==> src/rtl/adc_view_sequencer_if.sv <==
// rtl/adc_view_sequencer_if.sv - control, view-data and display bundle for adc_view_sequencer
//
// Purpose: groups everything between the per-ADC processing chains, the
// front-panel controls and the 7-segment formatter into one bundle.
//   master : the upstream side (controls + per-channel views), sinks display
//   slave  : the sequencer, sinks controls/views, drives the display fields
// Signals:
//   display_mode  2       00=RAW 01=AVG 10=VOLT 11=PEAK
//   auto_scan     1       rotate channels on the dwell timer
//   ch_sel        CW      manual channel select (clamped to NUM_CH-1)
//   hold          1       freeze display and dwell timer
//   peak_clr      1       clear all peak registers
//   sample_valid  NUM_CH  per-channel new-mV strobe
//   raw_flat/avg_flat/mv_flat  NUM_CH*DATA_W, channel i at [i*DATA_W +: DATA_W]
//   disp_val/decimal_point/disp_ch/disp_changed  registered display outputs
interface adc_view_sequencer_if #(
  parameter int NUM_CH = 3,
  parameter int DATA_W = 16
);
  localparam int CW = $clog2(NUM_CH);

  logic [1:0]             display_mode;
  logic                   auto_scan;
  logic [CW-1:0]          ch_sel;
  logic                   hold;
  logic                   peak_clr;
  logic [NUM_CH-1:0]      sample_valid;
  logic [NUM_CH*DATA_W-1:0] raw_flat;
  logic [NUM_CH*DATA_W-1:0] avg_flat;
  logic [NUM_CH*DATA_W-1:0] mv_flat;
  logic [DATA_W-1:0]      disp_val;
  logic [3:0]             decimal_point;
  logic [CW-1:0]          disp_ch;
  logic                   disp_changed;

  modport master (
    output display_mode, auto_scan, ch_sel, hold, peak_clr,
    output sample_valid, raw_flat, avg_flat, mv_flat,
    input  disp_val, decimal_point, disp_ch, disp_changed
  );

  modport slave (
    input  display_mode, auto_scan, ch_sel, hold, peak_clr,
    input  sample_valid, raw_flat, avg_flat, mv_flat,
    output disp_val, decimal_point, disp_ch, disp_changed
  );
endinterface

==> src/rtl/adc_view_sequencer.sv <==
// rtl/adc_view_sequencer.sv - per-channel RAW/AVG/VOLT/PEAK display view selector with auto-scan
//
// Purpose: picks one channel (manual or auto-scanned with a dwell timer) and
// one view of it, and registers value, decimal-point pattern and channel index
// for the 7-segment formatter. Tracks a per-channel peak of the mV view.
// Ports:
//   clk      system clock
//   reset_n  synchronous active-low reset
//   bus      adc_view_sequencer_if.slave (controls, channel views, display outputs)
module adc_view_sequencer #(
  parameter int          NUM_CH       = 3,
  parameter int          DATA_W       = 16,
  parameter int          DWELL_CYCLES = 100000000,
  parameter logic [3:0]  DP_VOLT      = 4'b1000
) (
  input logic clk,
  input logic reset_n,
  adc_view_sequencer_if.slave bus
);
  localparam int CW  = $clog2(NUM_CH);
  localparam int DCW = $clog2(DWELL_CYCLES);
  localparam logic [CW-1:0]  LAST_CH    = CW'(NUM_CH - 1);
  localparam logic [DCW-1:0] DWELL_LAST = DCW'(DWELL_CYCLES - 1);

  logic [DATA_W-1:0] raw_a  [NUM_CH];
  logic [DATA_W-1:0] avg_a  [NUM_CH];
  logic [DATA_W-1:0] mv_a   [NUM_CH];
  logic [DATA_W-1:0] peak   [NUM_CH];

  logic [CW-1:0]     scan_ptr;
  logic [DCW-1:0]    dwell_cnt;
  // Previous auto_scan level as seen by the scanner. Reset to 1 so that a
  // reset released with auto_scan already high restarts the scan at channel 0
  // instead of treating it as a fresh rising edge from ch_sel.
  logic              auto_q;

  logic [CW-1:0]     ch_clamped;
  logic              scanning;
  logic [CW-1:0]     cur_ch;
  logic [DCW-1:0]    dwell_eff;
  logic [DATA_W-1:0] new_val;
  logic [3:0]        new_dp;

  always_comb begin
    for (int i = 0; i < NUM_CH; i++) begin
      raw_a[i] = bus.raw_flat[i*DATA_W +: DATA_W];
      avg_a[i] = bus.avg_flat[i*DATA_W +: DATA_W];
      mv_a[i]  = bus.mv_flat[i*DATA_W +: DATA_W];
    end
  end

  always_comb begin
    ch_clamped = (bus.ch_sel > LAST_CH) ? LAST_CH : bus.ch_sel;
    // Scanning only once auto_scan was already high last cycle; on its rising
    // edge the manual channel seeds the scan with a fresh dwell, and on its
    // falling edge the manual channel applies immediately.
    scanning   = bus.auto_scan && auto_q;
    cur_ch     = scanning ? scan_ptr : ch_clamped;
    dwell_eff  = scanning ? dwell_cnt : '0;

    new_val = '0;
    new_dp  = 4'b0000;
    case (bus.display_mode)
      2'b00: new_val = raw_a[cur_ch];
      2'b01: new_val = avg_a[cur_ch];
      2'b10: begin
        new_val = mv_a[cur_ch];
        new_dp  = DP_VOLT;
      end
      default: begin
        new_val = peak[cur_ch];
        new_dp  = DP_VOLT;
      end
    endcase
  end

  always_ff @(posedge clk) begin
    if (!reset_n) begin
      scan_ptr          <= '0;
      dwell_cnt         <= '0;
      auto_q            <= 1'b1;
      bus.disp_val      <= '0;
      bus.decimal_point <= 4'b0000;
      bus.disp_ch       <= '0;
      bus.disp_changed  <= 1'b0;
      for (int i = 0; i < NUM_CH; i++) peak[i] <= '0;
    end else begin
      if (!bus.hold) begin
        auto_q <= bus.auto_scan;
        if (bus.auto_scan) begin
          if (dwell_eff == DWELL_LAST) begin
            dwell_cnt <= '0;
            scan_ptr  <= (cur_ch == LAST_CH) ? '0 : cur_ch + CW'(1);
          end else begin
            dwell_cnt <= dwell_eff + DCW'(1);
            scan_ptr  <= cur_ch;
          end
        end else begin
          dwell_cnt <= '0;
          scan_ptr  <= cur_ch;
        end
        bus.disp_val      <= new_val;
        bus.decimal_point <= new_dp;
        bus.disp_ch       <= cur_ch;
        bus.disp_changed  <= ({new_val, new_dp, cur_ch} !=
                              {bus.disp_val, bus.decimal_point, bus.disp_ch});
      end else begin
        bus.disp_changed <= 1'b0;
      end

      // Peaks keep tracking through hold; a sample arriving with peak_clr
      // replaces the cleared value.
      for (int i = 0; i < NUM_CH; i++) begin
        if (bus.sample_valid[i]) begin
          if (bus.peak_clr || (mv_a[i] > peak[i])) peak[i] <= mv_a[i];
        end else if (bus.peak_clr) begin
          peak[i] <= '0;
        end
      end
    end
  end
endmodule

==> src/flat_wrapper.sv <==
// flat-port wrapper written by rule: the top's interface ports become plain ports
module adc_view_sequencer_flat 
#(
  parameter int          NUM_CH       = 3,
  parameter int          DATA_W       = 16,
  parameter int          DWELL_CYCLES = 100000000,
  parameter logic [3:0]  DP_VOLT      = 4'b1000
)
  (clk, reset_n, bus_display_mode, bus_auto_scan, bus_ch_sel, bus_hold, bus_peak_clr, bus_sample_valid, bus_raw_flat, bus_avg_flat, bus_mv_flat, bus_disp_val, bus_decimal_point, bus_disp_ch, bus_disp_changed);
  adc_view_sequencer_if #(.NUM_CH(NUM_CH), .DATA_W(DATA_W)) bus_i ();
  input logic clk;
  input logic reset_n;
  input wire logic [$bits(bus_i.display_mode)-1:0] bus_display_mode;
  input wire logic [$bits(bus_i.auto_scan)-1:0] bus_auto_scan;
  input wire logic [$bits(bus_i.ch_sel)-1:0] bus_ch_sel;
  input wire logic [$bits(bus_i.hold)-1:0] bus_hold;
  input wire logic [$bits(bus_i.peak_clr)-1:0] bus_peak_clr;
  input wire logic [$bits(bus_i.sample_valid)-1:0] bus_sample_valid;
  input wire logic [$bits(bus_i.raw_flat)-1:0] bus_raw_flat;
  input wire logic [$bits(bus_i.avg_flat)-1:0] bus_avg_flat;
  input wire logic [$bits(bus_i.mv_flat)-1:0] bus_mv_flat;
  output wire logic [$bits(bus_i.disp_val)-1:0] bus_disp_val;
  output wire logic [$bits(bus_i.decimal_point)-1:0] bus_decimal_point;
  output wire logic [$bits(bus_i.disp_ch)-1:0] bus_disp_ch;
  output wire logic [$bits(bus_i.disp_changed)-1:0] bus_disp_changed;
  assign bus_i.display_mode = bus_display_mode;
  assign bus_i.auto_scan = bus_auto_scan;
  assign bus_i.ch_sel = bus_ch_sel;
  assign bus_i.hold = bus_hold;
  assign bus_i.peak_clr = bus_peak_clr;
  assign bus_i.sample_valid = bus_sample_valid;
  assign bus_i.raw_flat = bus_raw_flat;
  assign bus_i.avg_flat = bus_avg_flat;
  assign bus_i.mv_flat = bus_mv_flat;
  assign bus_disp_val = bus_i.disp_val;
  assign bus_decimal_point = bus_i.decimal_point;
  assign bus_disp_ch = bus_i.disp_ch;
  assign bus_disp_changed = bus_i.disp_changed;
  adc_view_sequencer #(.NUM_CH(NUM_CH), .DATA_W(DATA_W), .DWELL_CYCLES(DWELL_CYCLES), .DP_VOLT(DP_VOLT)) u_core (.clk(clk), .reset_n(reset_n), .bus(bus_i));
endmodule
==> config.mk <==
export PLATFORM = ihp-sg13g2
export DESIGN_NAME = adc_view_sequencer_flat
export DESIGN_NICKNAME = d
export VERILOG_FILES = /design/src/rtl/adc_view_sequencer_if.sv /design/src/rtl/adc_view_sequencer.sv /design/src/flat_wrapper.sv
export SDC_FILE = /design/constraint.sdc
export NUM_CORES = 1
export LEC_CHECK = 0
export ABC_CLOCK_PERIOD_IN_PS = 2600
export BUFFER_PORTS_ARGS = -buffer_cell sg13g2_buf_1
export CAP_MARGIN = 20
export CORE_MARGIN = 20
export CORE_UTILIZATION = 50
export DETAILED_ROUTE_END_ITERATION = 8
export PLACE_DENSITY = 0.74
export SYNTH_ARGS = -nofsm -noshare
export SYNTH_HDL_FRONTEND = slang
export SYNTH_SLANG_ARGS = --single-unit
==> constraint.sdc <==
create_clock -name clk -period 2.6 [get_ports clk]
set_input_delay 0 -clock clk [delete_from_list [all_inputs] [get_ports clk]]
set_output_delay 0 -clock clk [all_outputs]
set_load 0.02 [all_outputs]
Yosys cells after proc, flatten, opt, wreduce, memory -nomap -nowiden. Memories as Yosys holds them, arrays and structs flattened. Index checks and enable logic that the tools add are counted.

Add/subtract/negate cells: 2. Magnitude comparators: 5. Eq/ne operators: 5. Mux-type cells: 48. Bitwise logic cells: 8. Reduce and logical (&&, ||, !) cells: 7.

Operators by type and width (count): 16-bit 2-to-1 mux (12); 16-bit binary-select mux with 2-bit select (3); 27-bit 2-to-1 mux (3); 16-bit greater-than comparator (3); 16-bit case mux with 3 select lines (1); 27-bit by 1-bit adder with 27-bit output (second input constant) (1); 27-bit == test (second input constant) (1); 1-bit 2-to-1 mux (23); 22-bit != test (1); 2-bit 2-to-1 mux (5); 1-bit OR (6); 2-bit == test (second input constant) (2); 4-bit 2-to-1 mux (1); 2-bit OR reduction (2); 3-bit greater-or-equal comparator (second input constant) (1); 1-bit logical OR (3); 2-bit inverter with 3-bit output (1); 2-bit by 1-bit adder with 2-bit output (second input constant) (1); 2-bit by 1-bit == test with 1-bit output (second input constant) (1); 2-bit greater-than comparator (second input constant) (1); 2-bit zero test (1); 1-bit logical AND (1); 1-bit inverter (1).

Bits in registers: 53. RAM bits: 48. Input port bits: 156. Output and inout port bits: 23. Word-level logic and storage cells: 83. Memories kept: 1.

Memory list: u_core.peak (words 3, bits a word 16, read ports 4, clocked after Yosys merged registers in 0, write ports 3, RTL line adc_view_sequencer.sv:28) `logic [DATA_W-1:0] peak [NUM_CH];`.

Longest topological paths before layout. Gate-level depths: netlist of the first run.

Depth after elaboration: 9. Depth in mapped cells: 12. Mapped depth without buffers: 8.

Least setup slack after synthesis of the first run. No wires, ideal clock.

Path kind: register to register. From: reg u_core.auto_q. To: reg, netlist name u_core.bus.disp_changed. Data arrival time: 1.424 ns. Required time: 2.473 ns. Slack: 1.049 ns. Cell stages (with the launch flop): 13. Path buffers: 4. Clock period less this slack: 1.551 ns. Cells stage by stage: dfrbpq_1 > buf_8 > nand2_1 > buf_8 > a21o_1 > buf_1 > and2_1 > buf_2 > a221oi_1 > xor2_1 > nand4_1 > nor4_1 > a21oi_1.

Longest elaborated chain between the ends: 8. Elaborated cells between the ends (all ways): 15.

Ends and longest elaborated chain: start, declared (RTL line adc_view_sequencer.sv:35) `logic auto_q;`; start signal, assigned (RTL line adc_view_sequencer.sv:89) `auto_q <= bus.auto_scan;`; 1-bit logical AND * (RTL line adc_view_sequencer.sv:57) `scanning = bus.auto_scan && auto_q;`; 2-bit 2-to-1 mux * (RTL line adc_view_sequencer.sv:58) `cur_ch = scanning ? scan_ptr : ch_clamped;`; 2-bit inverter with 3-bit output (not written as such) (RTL line adc_view_sequencer.sv:64, adc_view_sequencer.sv:65, adc_view_sequencer.sv:67); 16-bit binary-select mux with 2-bit select (on tied branches) (RTL line adc_view_sequencer.sv:67, adc_view_sequencer.sv:64, adc_view_sequencer.sv:65); 16-bit 2-to-1 mux (on tied branches) (2 in a row) (RTL line adc_view_sequencer.sv:67, adc_view_sequencer.sv:64, adc_view_sequencer.sv:65); 16-bit case mux with 3 select lines (RTL line adc_view_sequencer.sv:63) `case (bus.display_mode)`; 22-bit != test * (RTL line adc_view_sequencer.sv:105) `bus.disp_changed <= ({new_val, new_dp, cur_ch} !=`.

Every way passes the cells marked *; elsewhere a longest branch is shown, timed or not. The select of a mux whose other input is x is not followed. A chain may end at the register's enable or synchronous reset.

Worst setup path after layout of the first run.
From: reg u_core.auto_q. To: reg, netlist name u_core.bus.disp_changed.

Longest elaborated chain between the ends: 8. Elaborated cells between the ends (all ways): 15.

Ends and longest elaborated chain (RTL line): 1-bit logical AND * (adc_view_sequencer.sv:57); 2-bit 2-to-1 mux * (adc_view_sequencer.sv:58); 2-bit inverter with 3-bit output (not written as such) (adc_view_sequencer.sv:64, adc_view_sequencer.sv:65, adc_view_sequencer.sv:67); 16-bit binary-select mux with 2-bit select (on tied branches) (adc_view_sequencer.sv:67, adc_view_sequencer.sv:64, adc_view_sequencer.sv:65); 16-bit 2-to-1 mux (on tied branches) (2 in a row) (adc_view_sequencer.sv:67, adc_view_sequencer.sv:64, adc_view_sequencer.sv:65); 16-bit case mux with 3 select lines (adc_view_sequencer.sv:63); 22-bit != test * (adc_view_sequencer.sv:105).

Marks and branches as above.

==> results.ini, run 1 <==
[outcome]
status = complete, but fails checks
violations = fanout limit

[die]
initial_core_util_pct = 51.03
io_pins = 179
dieWidth_um = 205.5
core_area_mm2 = 0.02684
nWellTaps = 0
rows = 43
die_y_um = 205.5
dieArea_mm2 = 0.04223

[power]
vdd_ir_drop_max_uv = 6708
clock_power_share_pct = 33.0
leakagePower_uw = 0.7065
powerDensity_mw_per_mm2 = 252.7
power_switching_uw = 902.5
p_comb_share_pct = 16.1
pwr-share-seq_pct = 50.9
p_int_uw = 3410
switching_share_pct = 20.92

[sta]
finalSetupViolCount = 0
fin_setup_tns_ns = 0
fin_skew_ns = 0.003482
worstMarginPinSlew_ns = 0.3866
max_slew_margin_pct = 84.58
drv_fanout = 1
grt_setup_unrepaired = no
setup_ws_ns = 0.6782
fin_crit_ns = 1.922
finalHoldViolCount = 0
min_period_over_period_pct = 73.92
fmaxAchievable_ghz = 0.5203
slew_viol_final = 0

[logic_synthesis]
synth_top_area_share_pct = 35.06
ys_seq_area_share_pct = 35.06
synth-main-ff-cell = dfrbpq_1
yosys_warnings = 2
synth_top_area_cell = dfrbpq_1
synth_cell_types = 37
syn_inst = 873
syn_area_mm2 = 0.01370
syn_avg_cell_area_um2 = 15.69
yosys-top-cells-area = dfrbpq_1, mux4_1, nand2_1
yosys_register_bits = 98

[detailed_routing]
drt-total-wl_um = 34370
drt-metal2-wl_um = 17690
vias = 7563
drcViolationCount = 0
wl_per_cell_um = 28.08
top_layer = Metal5
wl_metal4_um = 1708
firstDrtPassIters = 4
ant_nets = 0
viasPerCell = 6.179
first_iter_violations = 514
wl_metal3_um = 14950

[worst_setup_path]
rr_endpoint = u_core.bus.disp_changed
cp.arrival_ns = 2.09
startpoint_type = flop
critPathKind = reg -> reg
reg2reg_from = u_core.auto_q
endpoint_kind = flop
required_ns = 2.77
reg2regPathDepth = 10
reg2reg_slack_ns = 0.68
critical_path_peak_fanout = 8

[worst_hold_path]
hp-start = bus_sample_valid[0]
min_to = u_core.peak[0][4]
holdCritPathClass = in -> reg
holdPathStages = 4

[grt]
antenna_found_initial = 0
grtUsageTotal_pct = 10.93
grt_pass1_vias = 7467
grt_remaining_overflow = 0
grt_pass1_wl_um = 52000
grt_max_degree = 17

[clock_network]
ctsRootBufferMaster = buf_8
htreeDepth = 4
clk_latency_ns = 0.30
cts_tree = done
numCtsBuffers = 17
clk_pin_slew_worst_paths_ns = 0.03
post-cts-setup-buffer-count = 0
cts_buffer_depth = 2
clkSinkCount = 98

[placement]
dpl_worst_slack_ns = 0.7133
placed_cells = 1143
post-dp-hpwl_um = 27620
gp_congestion = 0.5984
portBuffers = 175

[final_layout]
n_fill_cell = 1381
final_nets = 1368
diodes = 0
regArea_mm2 = 0.004801
final_common_cell = buf_1
layout_common_cells = buf_1, dfrbpq_1, tiehi, nand2_1, inv_1
area_growth_pct = 24.63
drive_gt1_share_pct = 2.778
instances_no_fill = 1224
multi_input_area_mm2 = 0.007876

[flow_run]
max_cap_viol_count = 0

[repair_timing]
action / CTS / global route
resized for setup: 0 / 0
endpoints found under the hold margin: 52 / 0
hold buffers: 50 / 0
[state kept, by name, summed over array words and instances, names as in the netlist]
signal and cells:
u_core.auto_q 1, u_core.bus.decimal_point 1, u_core.bus.disp_ch 2, u_core.bus.disp_changed 1
u_core.bus.disp_val 16, u_core.dwell_cnt 27, u_core.peak 48, u_core.scan_ptr 2
[worst max-delay path: stages, from the launching register on]
cell      delay (ns)
dfrbpq_1        0.25
nand2_1         0.11
a21oi_1         0.27
buf_1           0.23
buf_1           0.18
nand3_1         0.13
nand3_1         0.08
xnor2_1         0.13
nand4_1         0.14
nor4_1          0.18
a21oi_1         0.09
[worst max path at each step]
| stage | start | slack [ns] | end |
|---|---|---|---|
| after global routing | u_core.auto_q | 0.57 | u_core.bus.disp_changed |
| after global placement | bus_display_mode[0] | 0.76 | u_core.bus.disp_changed |
| after detailed placement | bus_display_mode[0] | 0.71 | u_core.bus.disp_changed |
| after floorplan | u_core.auto_q | 1.05 | u_core.bus.disp_changed |
| final | u_core.auto_q | 0.68 | u_core.bus.disp_changed |
| after CTS | u_core.auto_q | 0.74 | u_core.bus.disp_changed |
[final cells by class]
class	count	area share (%)
tie cells	101	4.295
flip-flops and latches	98	28.13
repair buffers	289	15.00
inverters	49	1.595
clock buffers	17	4.390
multi-input cells	656	46.15
clock inverters	14	0.4465
[routing by layer]
| metal | vias to the layer above | global-route usage [%] |
|---|---|---|
| Metal5 | - | 0 |
| Metal1 | 3809 | - |
| Metal4 | 6 | 0.3624 |
| Metal2 | 3465 | 28.08 |
| Metal3 | 283 | 16.67 |
[cell usage after synthesis (18+ instances only)]
library cell   n
a21o_1        44
buf_1         36
nand2_1       97
nor2b_1       38
inv_1         48
nand3_1       42
nand2b_1      40
dfrbpq_1      98
a21oi_1       48
and3_1        22
mux4_1        48
xnor2_1       21
a221oi_1      18
nor2_1        47
o21ai_1       58
nand4_1       21
xor2_1        26
[cells by family after synthesis]
| kind of cell | after synthesis | synth area share [%] |
|---|---|---|
| multiplexers | 48 | 13.36 |
| flip-flops | 98 | 35.06 |
| buffers and inverters | 117 | 7.327 |
| AND/OR/NAND/NOR | 375 | 24.66 |
| AO/OA/AOI/OAI | 186 | 14.52 |
| other | 2 | 0.1060 |
| XOR/XNOR | 47 | 4.982 |
[power by group through the flow]
| stage | logic (uW) | registers (uW) | clock network (uW) |
|---|---|---|---|
| 6_report | 694 | 2200 | 1420 |
| 5_1_grt | 752 | 2200 | 1500 |
| 4_1_cts | 684 | 2200 | 1440 |
| 3_5_place_dp | 634 | 2210 | 0 |
| 3_3_place_gp | 627 | 2210 | 0 |
| 2_1_floorplan | 443 | 2200 | 0 |
[metrics by stage]
| step | util, % | total power, uW | instance area [um^2] | hold WS (ns) |
|---|---|---|---|---|
| 6_report | 63.60 | 4313 | 17070 | 0.03155 |
| 5_1_grt | 63.60 | 4452 | 17070 | 0.02063 |
| 4_1_cts | 63.60 | 4319 | 17070 | 0.02243 |
| 3_5_place_dp | 57.48 | 2848 | 15430 | 0.2129 |
| 3_3_place_gp | 57.48 | 2840 | 15430 | 0.2058 |
| 2_1_floorplan | - | 2648 | 14410 | 0.1103 |
Note: power is estimated with default switching activity, not from simulation.
==> run 2: changes to the inputs <==
--- a/config.mk
+++ b/config.mk
@@ -5,7 +5,8 @@
 export SDC_FILE = /design/constraint.sdc
 export NUM_CORES = 1
 export LEC_CHECK = 0
-export ABC_CLOCK_PERIOD_IN_PS = 2600
+export ABC_AREA = 1
+export ABC_CLOCK_PERIOD_IN_PS = 1900
 export BUFFER_PORTS_ARGS = -buffer_cell sg13g2_buf_1
 export CAP_MARGIN = 20
 export CORE_MARGIN = 20
==> constraint.sdc (replaced) <==
create_clock -name clk -period 1.9 [get_ports clk]
set_input_delay 0 -clock clk [delete_from_list [all_inputs] [get_ports clk]]
set_output_delay 0 -clock clk [all_outputs]
set_load 0.02 [all_outputs]
==> run 2 against run 1 <==
Against the previous run: the flow still finishes with violations (fanout limit); non-clock buffer count up 42; final area increased by 1.2%; sequential share of layout area down 0.30 points; register-to-register slack got worse by 0.64 ns; utilization increased by 3.5 points; combinational power grew 59%; global-route usage increased by 1.1 points; critical path depth grew 4; final cell count is 23% higher; clock-buffer cell count stayed put; largest power group unchanged.
==> results.ini, run 2 <==
[outcome]
status = complete, but fails checks
violations = fanout limit

[final_layout]
final_common_cell = buf_1
top_regs = u_core.peak: 48 flops, u_core.dwell_cnt: 27 flops, u_core.bus.disp_val: 16 flops
layout_common_cells = buf_1, nand2_1, inv_1, nand3_1, a22oi_1
final_core_util_pct = 67.05  ; +3.5 points
largest_register_ff_count = 48  ; unchanged
n_fill_cell = 1416  ; +2.5%
diodes = 0  ; unchanged
drive_gt1_share_pct = 4.458  ; +1.7 points
area_growth_pct = 30.36
stdcell_area_mm2 = 0.01727  ; +1.2%
final_nets = 1647  ; +20%
largest_register = u_core.peak

[sta]
min_period_over_period_pct = 97.81
fin_skew_ns = 0.01029  ; +0.006805 ns
finalHoldViolCount = 0  ; unchanged
fmaxAchievable_ghz = 0.5381
holdWs_ns = 0.01689  ; -0.01467 ns
setup_ws_ns = 0.04158  ; -0.6366 ns
max_slew_margin_pct = 87.37  ; +2.8 points
fin_crit_ns = 1.858
grt_setup_unrepaired = yes
worstMarginPinSlew_ns = 0.3166  ; -0.07003 ns
slew_viol_final = 0  ; unchanged
drv_fanout = 1  ; unchanged
finalSetupViolCount = 0  ; unchanged

[die]
die_y_um = 202.8  ; -1.3%
rows = 42  ; -2.3%
initial_core_util_pct = 51.44  ; +0.41 points
core_area_mm2 = 0.02576  ; -4.0%
io_pins = 179  ; unchanged
nWellTaps = 0  ; unchanged
dieWidth_um = 202.8  ; -1.3%
dieArea_mm2 = 0.04112  ; -2.6%

[worst_setup_path]
reg2reg_slack_ns = 0.04  ; -0.64 ns
rr_endpoint = u_core.dwell_cnt[25]
critPathKind = in -> reg
crit_path_end = u_core.dwell_cnt[25]
reg2regPathDepth = 12  ; +2
reg2reg_from = u_core.auto_q
critPathLaunch = bus_auto_scan
critical_path_peak_fanout = 7  ; -1
cp.arrival_ns = 2.04  ; -0.05 ns
startpoint_type = input pin
endpoint_kind = flop
required_ns = 2.08  ; -0.69 ns

[clock_network]
clkSinkCount = 98  ; unchanged
clk_latency_ns = 0.30  ; about the same
cts_tree = done
ctsRootBufferMaster = buf_8
clk_pin_slew_worst_paths_ns = 0.03  ; about the same
numCtsBuffers = 17  ; unchanged
htreeDepth = 4  ; unchanged
cts_buffer_depth = 2  ; unchanged

[placement]
gp_congestion = 0.5701  ; -4.7%
place_area_mm2 = 0.01558  ; +1.0%
portBuffers = 175  ; unchanged
dpl_worst_slack_ns = 0.02997  ; -0.6833 ns
post-dp-hpwl_um = 30310  ; +9.7%

[detailed_routing]
ant_nets = 0  ; unchanged
viasPerCell = 5.858  ; -5.2%
drcViolationCount = 0  ; unchanged
first_iter_violations = 691  ; +34%
firstDrtPassIters = 4  ; unchanged
drt-total-wl_um = 37300  ; +8.5%
wl_per_cell_um = 24.82  ; -12%
vias = 8804  ; +16%

[logic_synthesis]
syn_inst = 1110  ; +27%
synth_most_common_cell = nand2_1
synth_top_area_share_pct = 36.25  ; +1.2 points
synth_top_area_cell = dfrbpq_1
yosys_warnings = 2  ; unchanged
ys_seq_area_share_pct = 36.25  ; +1.2 points
syn_avg_cell_area_um2 = 11.94  ; -24%
synth-main-ff-cell = dfrbpq_1
syn_area_mm2 = 0.01325  ; -3.3%
synth_common_cells = nand2_1, inv_1, nand3_1
yosys_register_bits = 98  ; unchanged
yosys-top-cells-area = dfrbpq_1, nand2_1, a22oi_1
synth_cell_types = 33  ; -11%

[grt]
grt_max_degree = 17  ; unchanged
grtUsageTotal_pct = 11.99  ; +1.1 points
grt_pass1_wl_um = 57180  ; +10%
grt_pass1_vias = 8558  ; +15%
antenna_found_initial = 0  ; unchanged
grt_remaining_overflow = 0  ; unchanged

[worst_hold_path]
holdCritPathClass = in -> reg

[power]
powerDensity_mw_per_mm2 = 357.1  ; +41%
leakagePower_uw = 0.6062  ; -14%
vdd_ir_drop_max_uv = 23810  ; +250%
p_total_uw = 6167  ; +43%

[flow_run]
max_cap_viol_count = 0  ; unchanged

[run 2: cell families after synthesis]
kind of cell	count (synthesis)	synth area share, %
buffers and inverters	216	10.12
flip-flops	98	36.25
AO/OA/AOI/OAI	233	17.71
other	2	0.1096
XOR/XNOR	18	1.973
AND/OR/NAND/NOR	543	33.84
[run 2: power by group]
| part | internal (uW) | switching (uW) |
|---|---|---|
| logic | 441 | 658 |
| registers | 3010 | 108 |
| clock network | 1280 | 668 |
[run 2: final cells by class]
type,instances,area (um^2),share of cell area [%]
clock buffer,17,749.3,4.339
clock inverter,14,76.20,0.4412
inverter,148,820.1,4.748
multi-input combinational,794,7160,41.45
sequential,98,4806,27.83
tie,101,733.0,4.244
timing repair buffer,331,2927,16.95
[run 2: how the worst min path moves through the flow]
stage                          startpoint            endpoint  slack, ns  cells past startpoint
after detailed placement  bus_mv_flat[43]  u_core.peak[2][11]       0.23                      3
after global routing      bus_mv_flat[28]  u_core.peak[1][12]       0.03                      4
after CTS                 bus_mv_flat[29]  u_core.peak[1][13]      0.001                      5
after floorplan             bus_auto_scan       u_core.auto_q       0.10                      2
after global placement    bus_mv_flat[43]  u_core.peak[2][11]       0.22                      3
final                     bus_mv_flat[30]  u_core.peak[1][14]       0.02                      5
[run 2: critical path, stage by stage]
cell           delay [ns]
dlygate4sd3_1        0.35
buf_1                0.12
nand2_2              0.17
nor3_1               0.14
nand4_1              0.20
nor4_2               0.15
nand4_1              0.17
nor3_2               0.16
nand4_1              0.14
buf_2                0.12
nor2_2               0.09
nand3_1              0.10
nand2_1              0.05
nor2b_2              0.10
[run 2: layer usage]
layer   GRT usage (%)  wire [um]  vias to the layer above
Metal2          31.35      19100                     3955
Metal5              0         55                        -
Metal4         0.9735       2775                        6
Metal3          17.33      15370                      361
Metal1              -          -                     4482
[run 2: repair_timing]
action                                  CTS  global route
resized for setup                         0            30
hold buffers                             40             0
endpoints found under the setup margin    0            57
endpoints found under the hold margin    41             0
setup buffers                             0            11
[run 2: stage by stage]
step	std cells	TNS, ns
after global placement	1421	0
after detailed placement	1421	0
after floorplan	1209	0
after CTS	1492	0
after global routing	1503	-0.4951
final	1503	0
==> run 3: changes to the inputs <==
--- a/config.mk
+++ b/config.mk
@@ -13,6 +13,7 @@
 export CORE_UTILIZATION = 50
 export DETAILED_ROUTE_END_ITERATION = 8
 export PLACE_DENSITY = 0.74
+export REMOVE_ABC_BUFFERS = 1
 export SYNTH_ARGS = -nofsm -noshare
 export SYNTH_HDL_FRONTEND = slang
 export SYNTH_SLANG_ARGS = --single-unit
==> run 3 against run 2 <==
Against the previous run: the run still ends with fanout limit unresolved; utilization rose by 0.63 points; worst setup slack improved by 0.00076 ns; sequential power is essentially flat; flip-flop and latch count unchanged; clock skew is 0.0045 ns lower; final cell count rose by 1.1%; routed wire length shrank 0.82%; sequential share of layout area shrank 0.28 points; register-to-register slack is essentially flat; first-iteration DRC count increased by 12%; maximum frequency about the same; total power hardly changed; critical path type is now reg -> reg; critical endpoint is now u_core.bus.disp_changed.
==> results.ini, run 3 (same netlist as run 2, synthesis figures left out) <==
[power]
vdd_ir_drop_max_uv = 23180  ; -2.7%
clock_power_share_pct = 31.5  ; about the same
switching_share_pct = 23.03  ; -0.21 points
pwr-share-seq_pct = 50.4  ; about the same
p_total_uw = 6162  ; about the same
power_switching_uw = 1419  ; -1.0%
leakagePower_uw = 0.6063  ; about the same
p_comb_share_pct = 18.1  ; +0.3 points
p_int_uw = 4742  ; +0.19%
powerDensity_mw_per_mm2 = 353.4  ; -1.0%

[sta]
finalHoldViolCount = 0  ; unchanged
max_slew_margin_pct = 86.36  ; -1.0 points
fin_skew_ns = 0.005783  ; -0.004503 ns
grt_setup_unrepaired = yes
holdWs_ns = 0.01430  ; -0.002590 ns
worstMarginPinSlew_ns = 0.3419  ; +0.02533 ns
min_period_over_period_pct = 97.77  ; about the same
slew_viol_final = 0  ; unchanged
drv_fanout = 1  ; unchanged
fin_crit_ns = 1.858  ; -0.0007561 ns
finalSetupViolCount = 0  ; unchanged
fmaxAchievable_ghz = 0.5383  ; about the same
setup_ws_ns = 0.04234  ; +0.0007561 ns

[outcome]
violations = fanout limit
status = complete, but fails checks

[detailed_routing]
wl_per_cell_um = 24.35  ; -1.9%
first_iter_violations = 774  ; +12%
vias = 8859  ; +0.62%
firstDrtPassIters = 5  ; +1
ant_nets = 0  ; unchanged
viasPerCell = 5.832  ; -0.44%
drcViolationCount = 0  ; unchanged
drt-total-wl_um = 36990  ; -0.82%

[final_layout]
stdcell_area_mm2 = 0.01743  ; +0.95%
layout_common_cells = buf_1, nand2_1, inv_1, nand3_1, a22oi_1
area_growth_pct = 31.59
largest_register = u_core.peak
largest_register_ff_count = 48  ; unchanged
final_nets = 1663  ; +0.97%
top_regs = u_core.peak: 48 flops, u_core.dwell_cnt: 27 flops, u_core.bus.disp_val: 16 flops
final_core_util_pct = 67.69  ; +0.63 points
drive_gt1_share_pct = 4.411  ; -0.047 points
n_fill_cell = 1370  ; -3.2%
diodes = 0  ; unchanged
final_common_cell = buf_1

[die]
io_pins = 179  ; unchanged
dieWidth_um = 202.8  ; unchanged
initial_core_util_pct = 51.44  ; unchanged
die_y_um = 202.8  ; unchanged
core_area_mm2 = 0.02576  ; unchanged
rows = 42  ; unchanged
dieArea_mm2 = 0.04112  ; unchanged
nWellTaps = 0  ; unchanged

[worst_setup_path]
endpoint_kind = flop
reg2regPathDepth = 15  ; +3
cp.arrival_ns = 2.04  ; about the same
critPathKind = reg -> reg
required_ns = 2.08  ; about the same
startpoint_type = flop
critical_path_peak_fanout = 7  ; unchanged

[clock_network]
clk_latency_ns = 0.30  ; about the same
clkSinkCount = 98  ; unchanged
cts_buffer_depth = 2  ; unchanged
numCtsBuffers = 17  ; unchanged
cts_tree = done
htreeDepth = 4  ; unchanged
clk_pin_slew_worst_paths_ns = 0.03  ; about the same
ctsRootBufferMaster = buf_8

[placement]
place_area_mm2 = 0.01560  ; +0.10%
post-dp-hpwl_um = 29790  ; -1.7%
portBuffers = 175  ; unchanged
dpl_worst_slack_ns = -0.03924  ; -0.06921 ns
gp_congestion = 0.5843  ; +2.5%

[grt]
grt_remaining_overflow = 0  ; unchanged
grt_busiest_layer = Metal2
use_metal2_pct = 30.59  ; -0.76 points
antenna_found_initial = 0  ; unchanged
metal4_usage_pct = 0.9842  ; +0.011 points
grtUsageTotal_pct = 11.90  ; -0.089 points
grt_max_degree = 17  ; unchanged
grt_pass1_vias = 8410  ; -1.7%
metal3_usage_pct = 17.60  ; +0.26 points
grt_pass1_wl_um = 56630  ; -0.97%

[flow_run]
max_cap_viol_count = 0  ; unchanged

[worst_hold_path]
holdPathStages = 5  ; unchanged
holdCritPathClass = in -> reg

-- run 3: cell count changes in the layout (fill, tap and decap cells not counted), sizes merged --
cell         delta
dlygate4sd3     +9
buf             +7
-- run 3: cell type report --
cell class / count / area, um^2 / share of cell area [%]
Tie cell: 101 / 733.0 / 4.204
Sequential cell: 98 / 4803 / 27.55
Multi-Input combinational cell: 794 / 7145 / 40.98
Timing Repair Buffer: 347 / 3106 / 17.82
Clock inverter: 14 / 76.20 / 0.4371
Clock buffer: 17 / 749.3 / 4.298
Inverter: 148 / 821.9 / 4.714
-- run 3: power by group through the flow --
stage | combinational [uW] | clock (uW) | sequential (uW)
CTS | 1070 | 1970 | 3100
global placement | 987 | 0 | 3130
detailed placement | 1000 | 0 | 3130
floorplan | 598 | 0 | 3110
global route | 1240 | 2050 | 3120
finish | 1110 | 1940 | 3110
-- run 3: per-stage QoR --
step           cells  TNS [ns]
3_3_place_gp    1428  -0.03289
5_1_grt         1519   -0.3844
4_1_cts         1508         0
2_1_floorplan   1141    -10.28
3_5_place_dp    1428  -0.03924
6_report        1519         0
-- run 3: timing repair --
item | CTS | global route
setup endpoints to repair | 1 | 62
hold endpoints to repair | 50 | 0
pin swaps | 0 | 7
hold buffers | 49 | 0
setup buffers | 0 | 11
gates resized for setup | 1 | 31
-- run 3: metal layers --
layer	vias up	wire length, um
Metal3	442	15350
Metal1	4518	-
Metal2	3892	18490
Metal5	-	8
Metal4	7	3142
-- run 3: worst max-delay path, cell delays in order (launching register included) --
cell and delay [ns]:
dfrbpq_2 0.19, nand2_2 0.14, inv_8 0.05, buf_1 0.07
a22oi_1 0.09, buf_2 0.10, buf_8 0.09, buf_2 0.13
nand3_1 0.08, nand3_1 0.14, nand2b_1 0.10, nor2_1 0.06
nor3_1 0.14, nand4_1 0.18, nor2_1 0.10, a21oi_1 0.07
-- run 3: path summary, 6_finish.rpt --
path	from	end	slack, ns
max reg2reg	u_core.auto_q	u_core.bus.disp_changed	0.04
min reg2reg	u_core.scan_ptr[0]	u_core.scan_ptr[0]	0.29
max	u_core.auto_q	u_core.bus.disp_changed	0.04
min	bus_mv_flat[24]	u_core.peak[1][8]	0.01
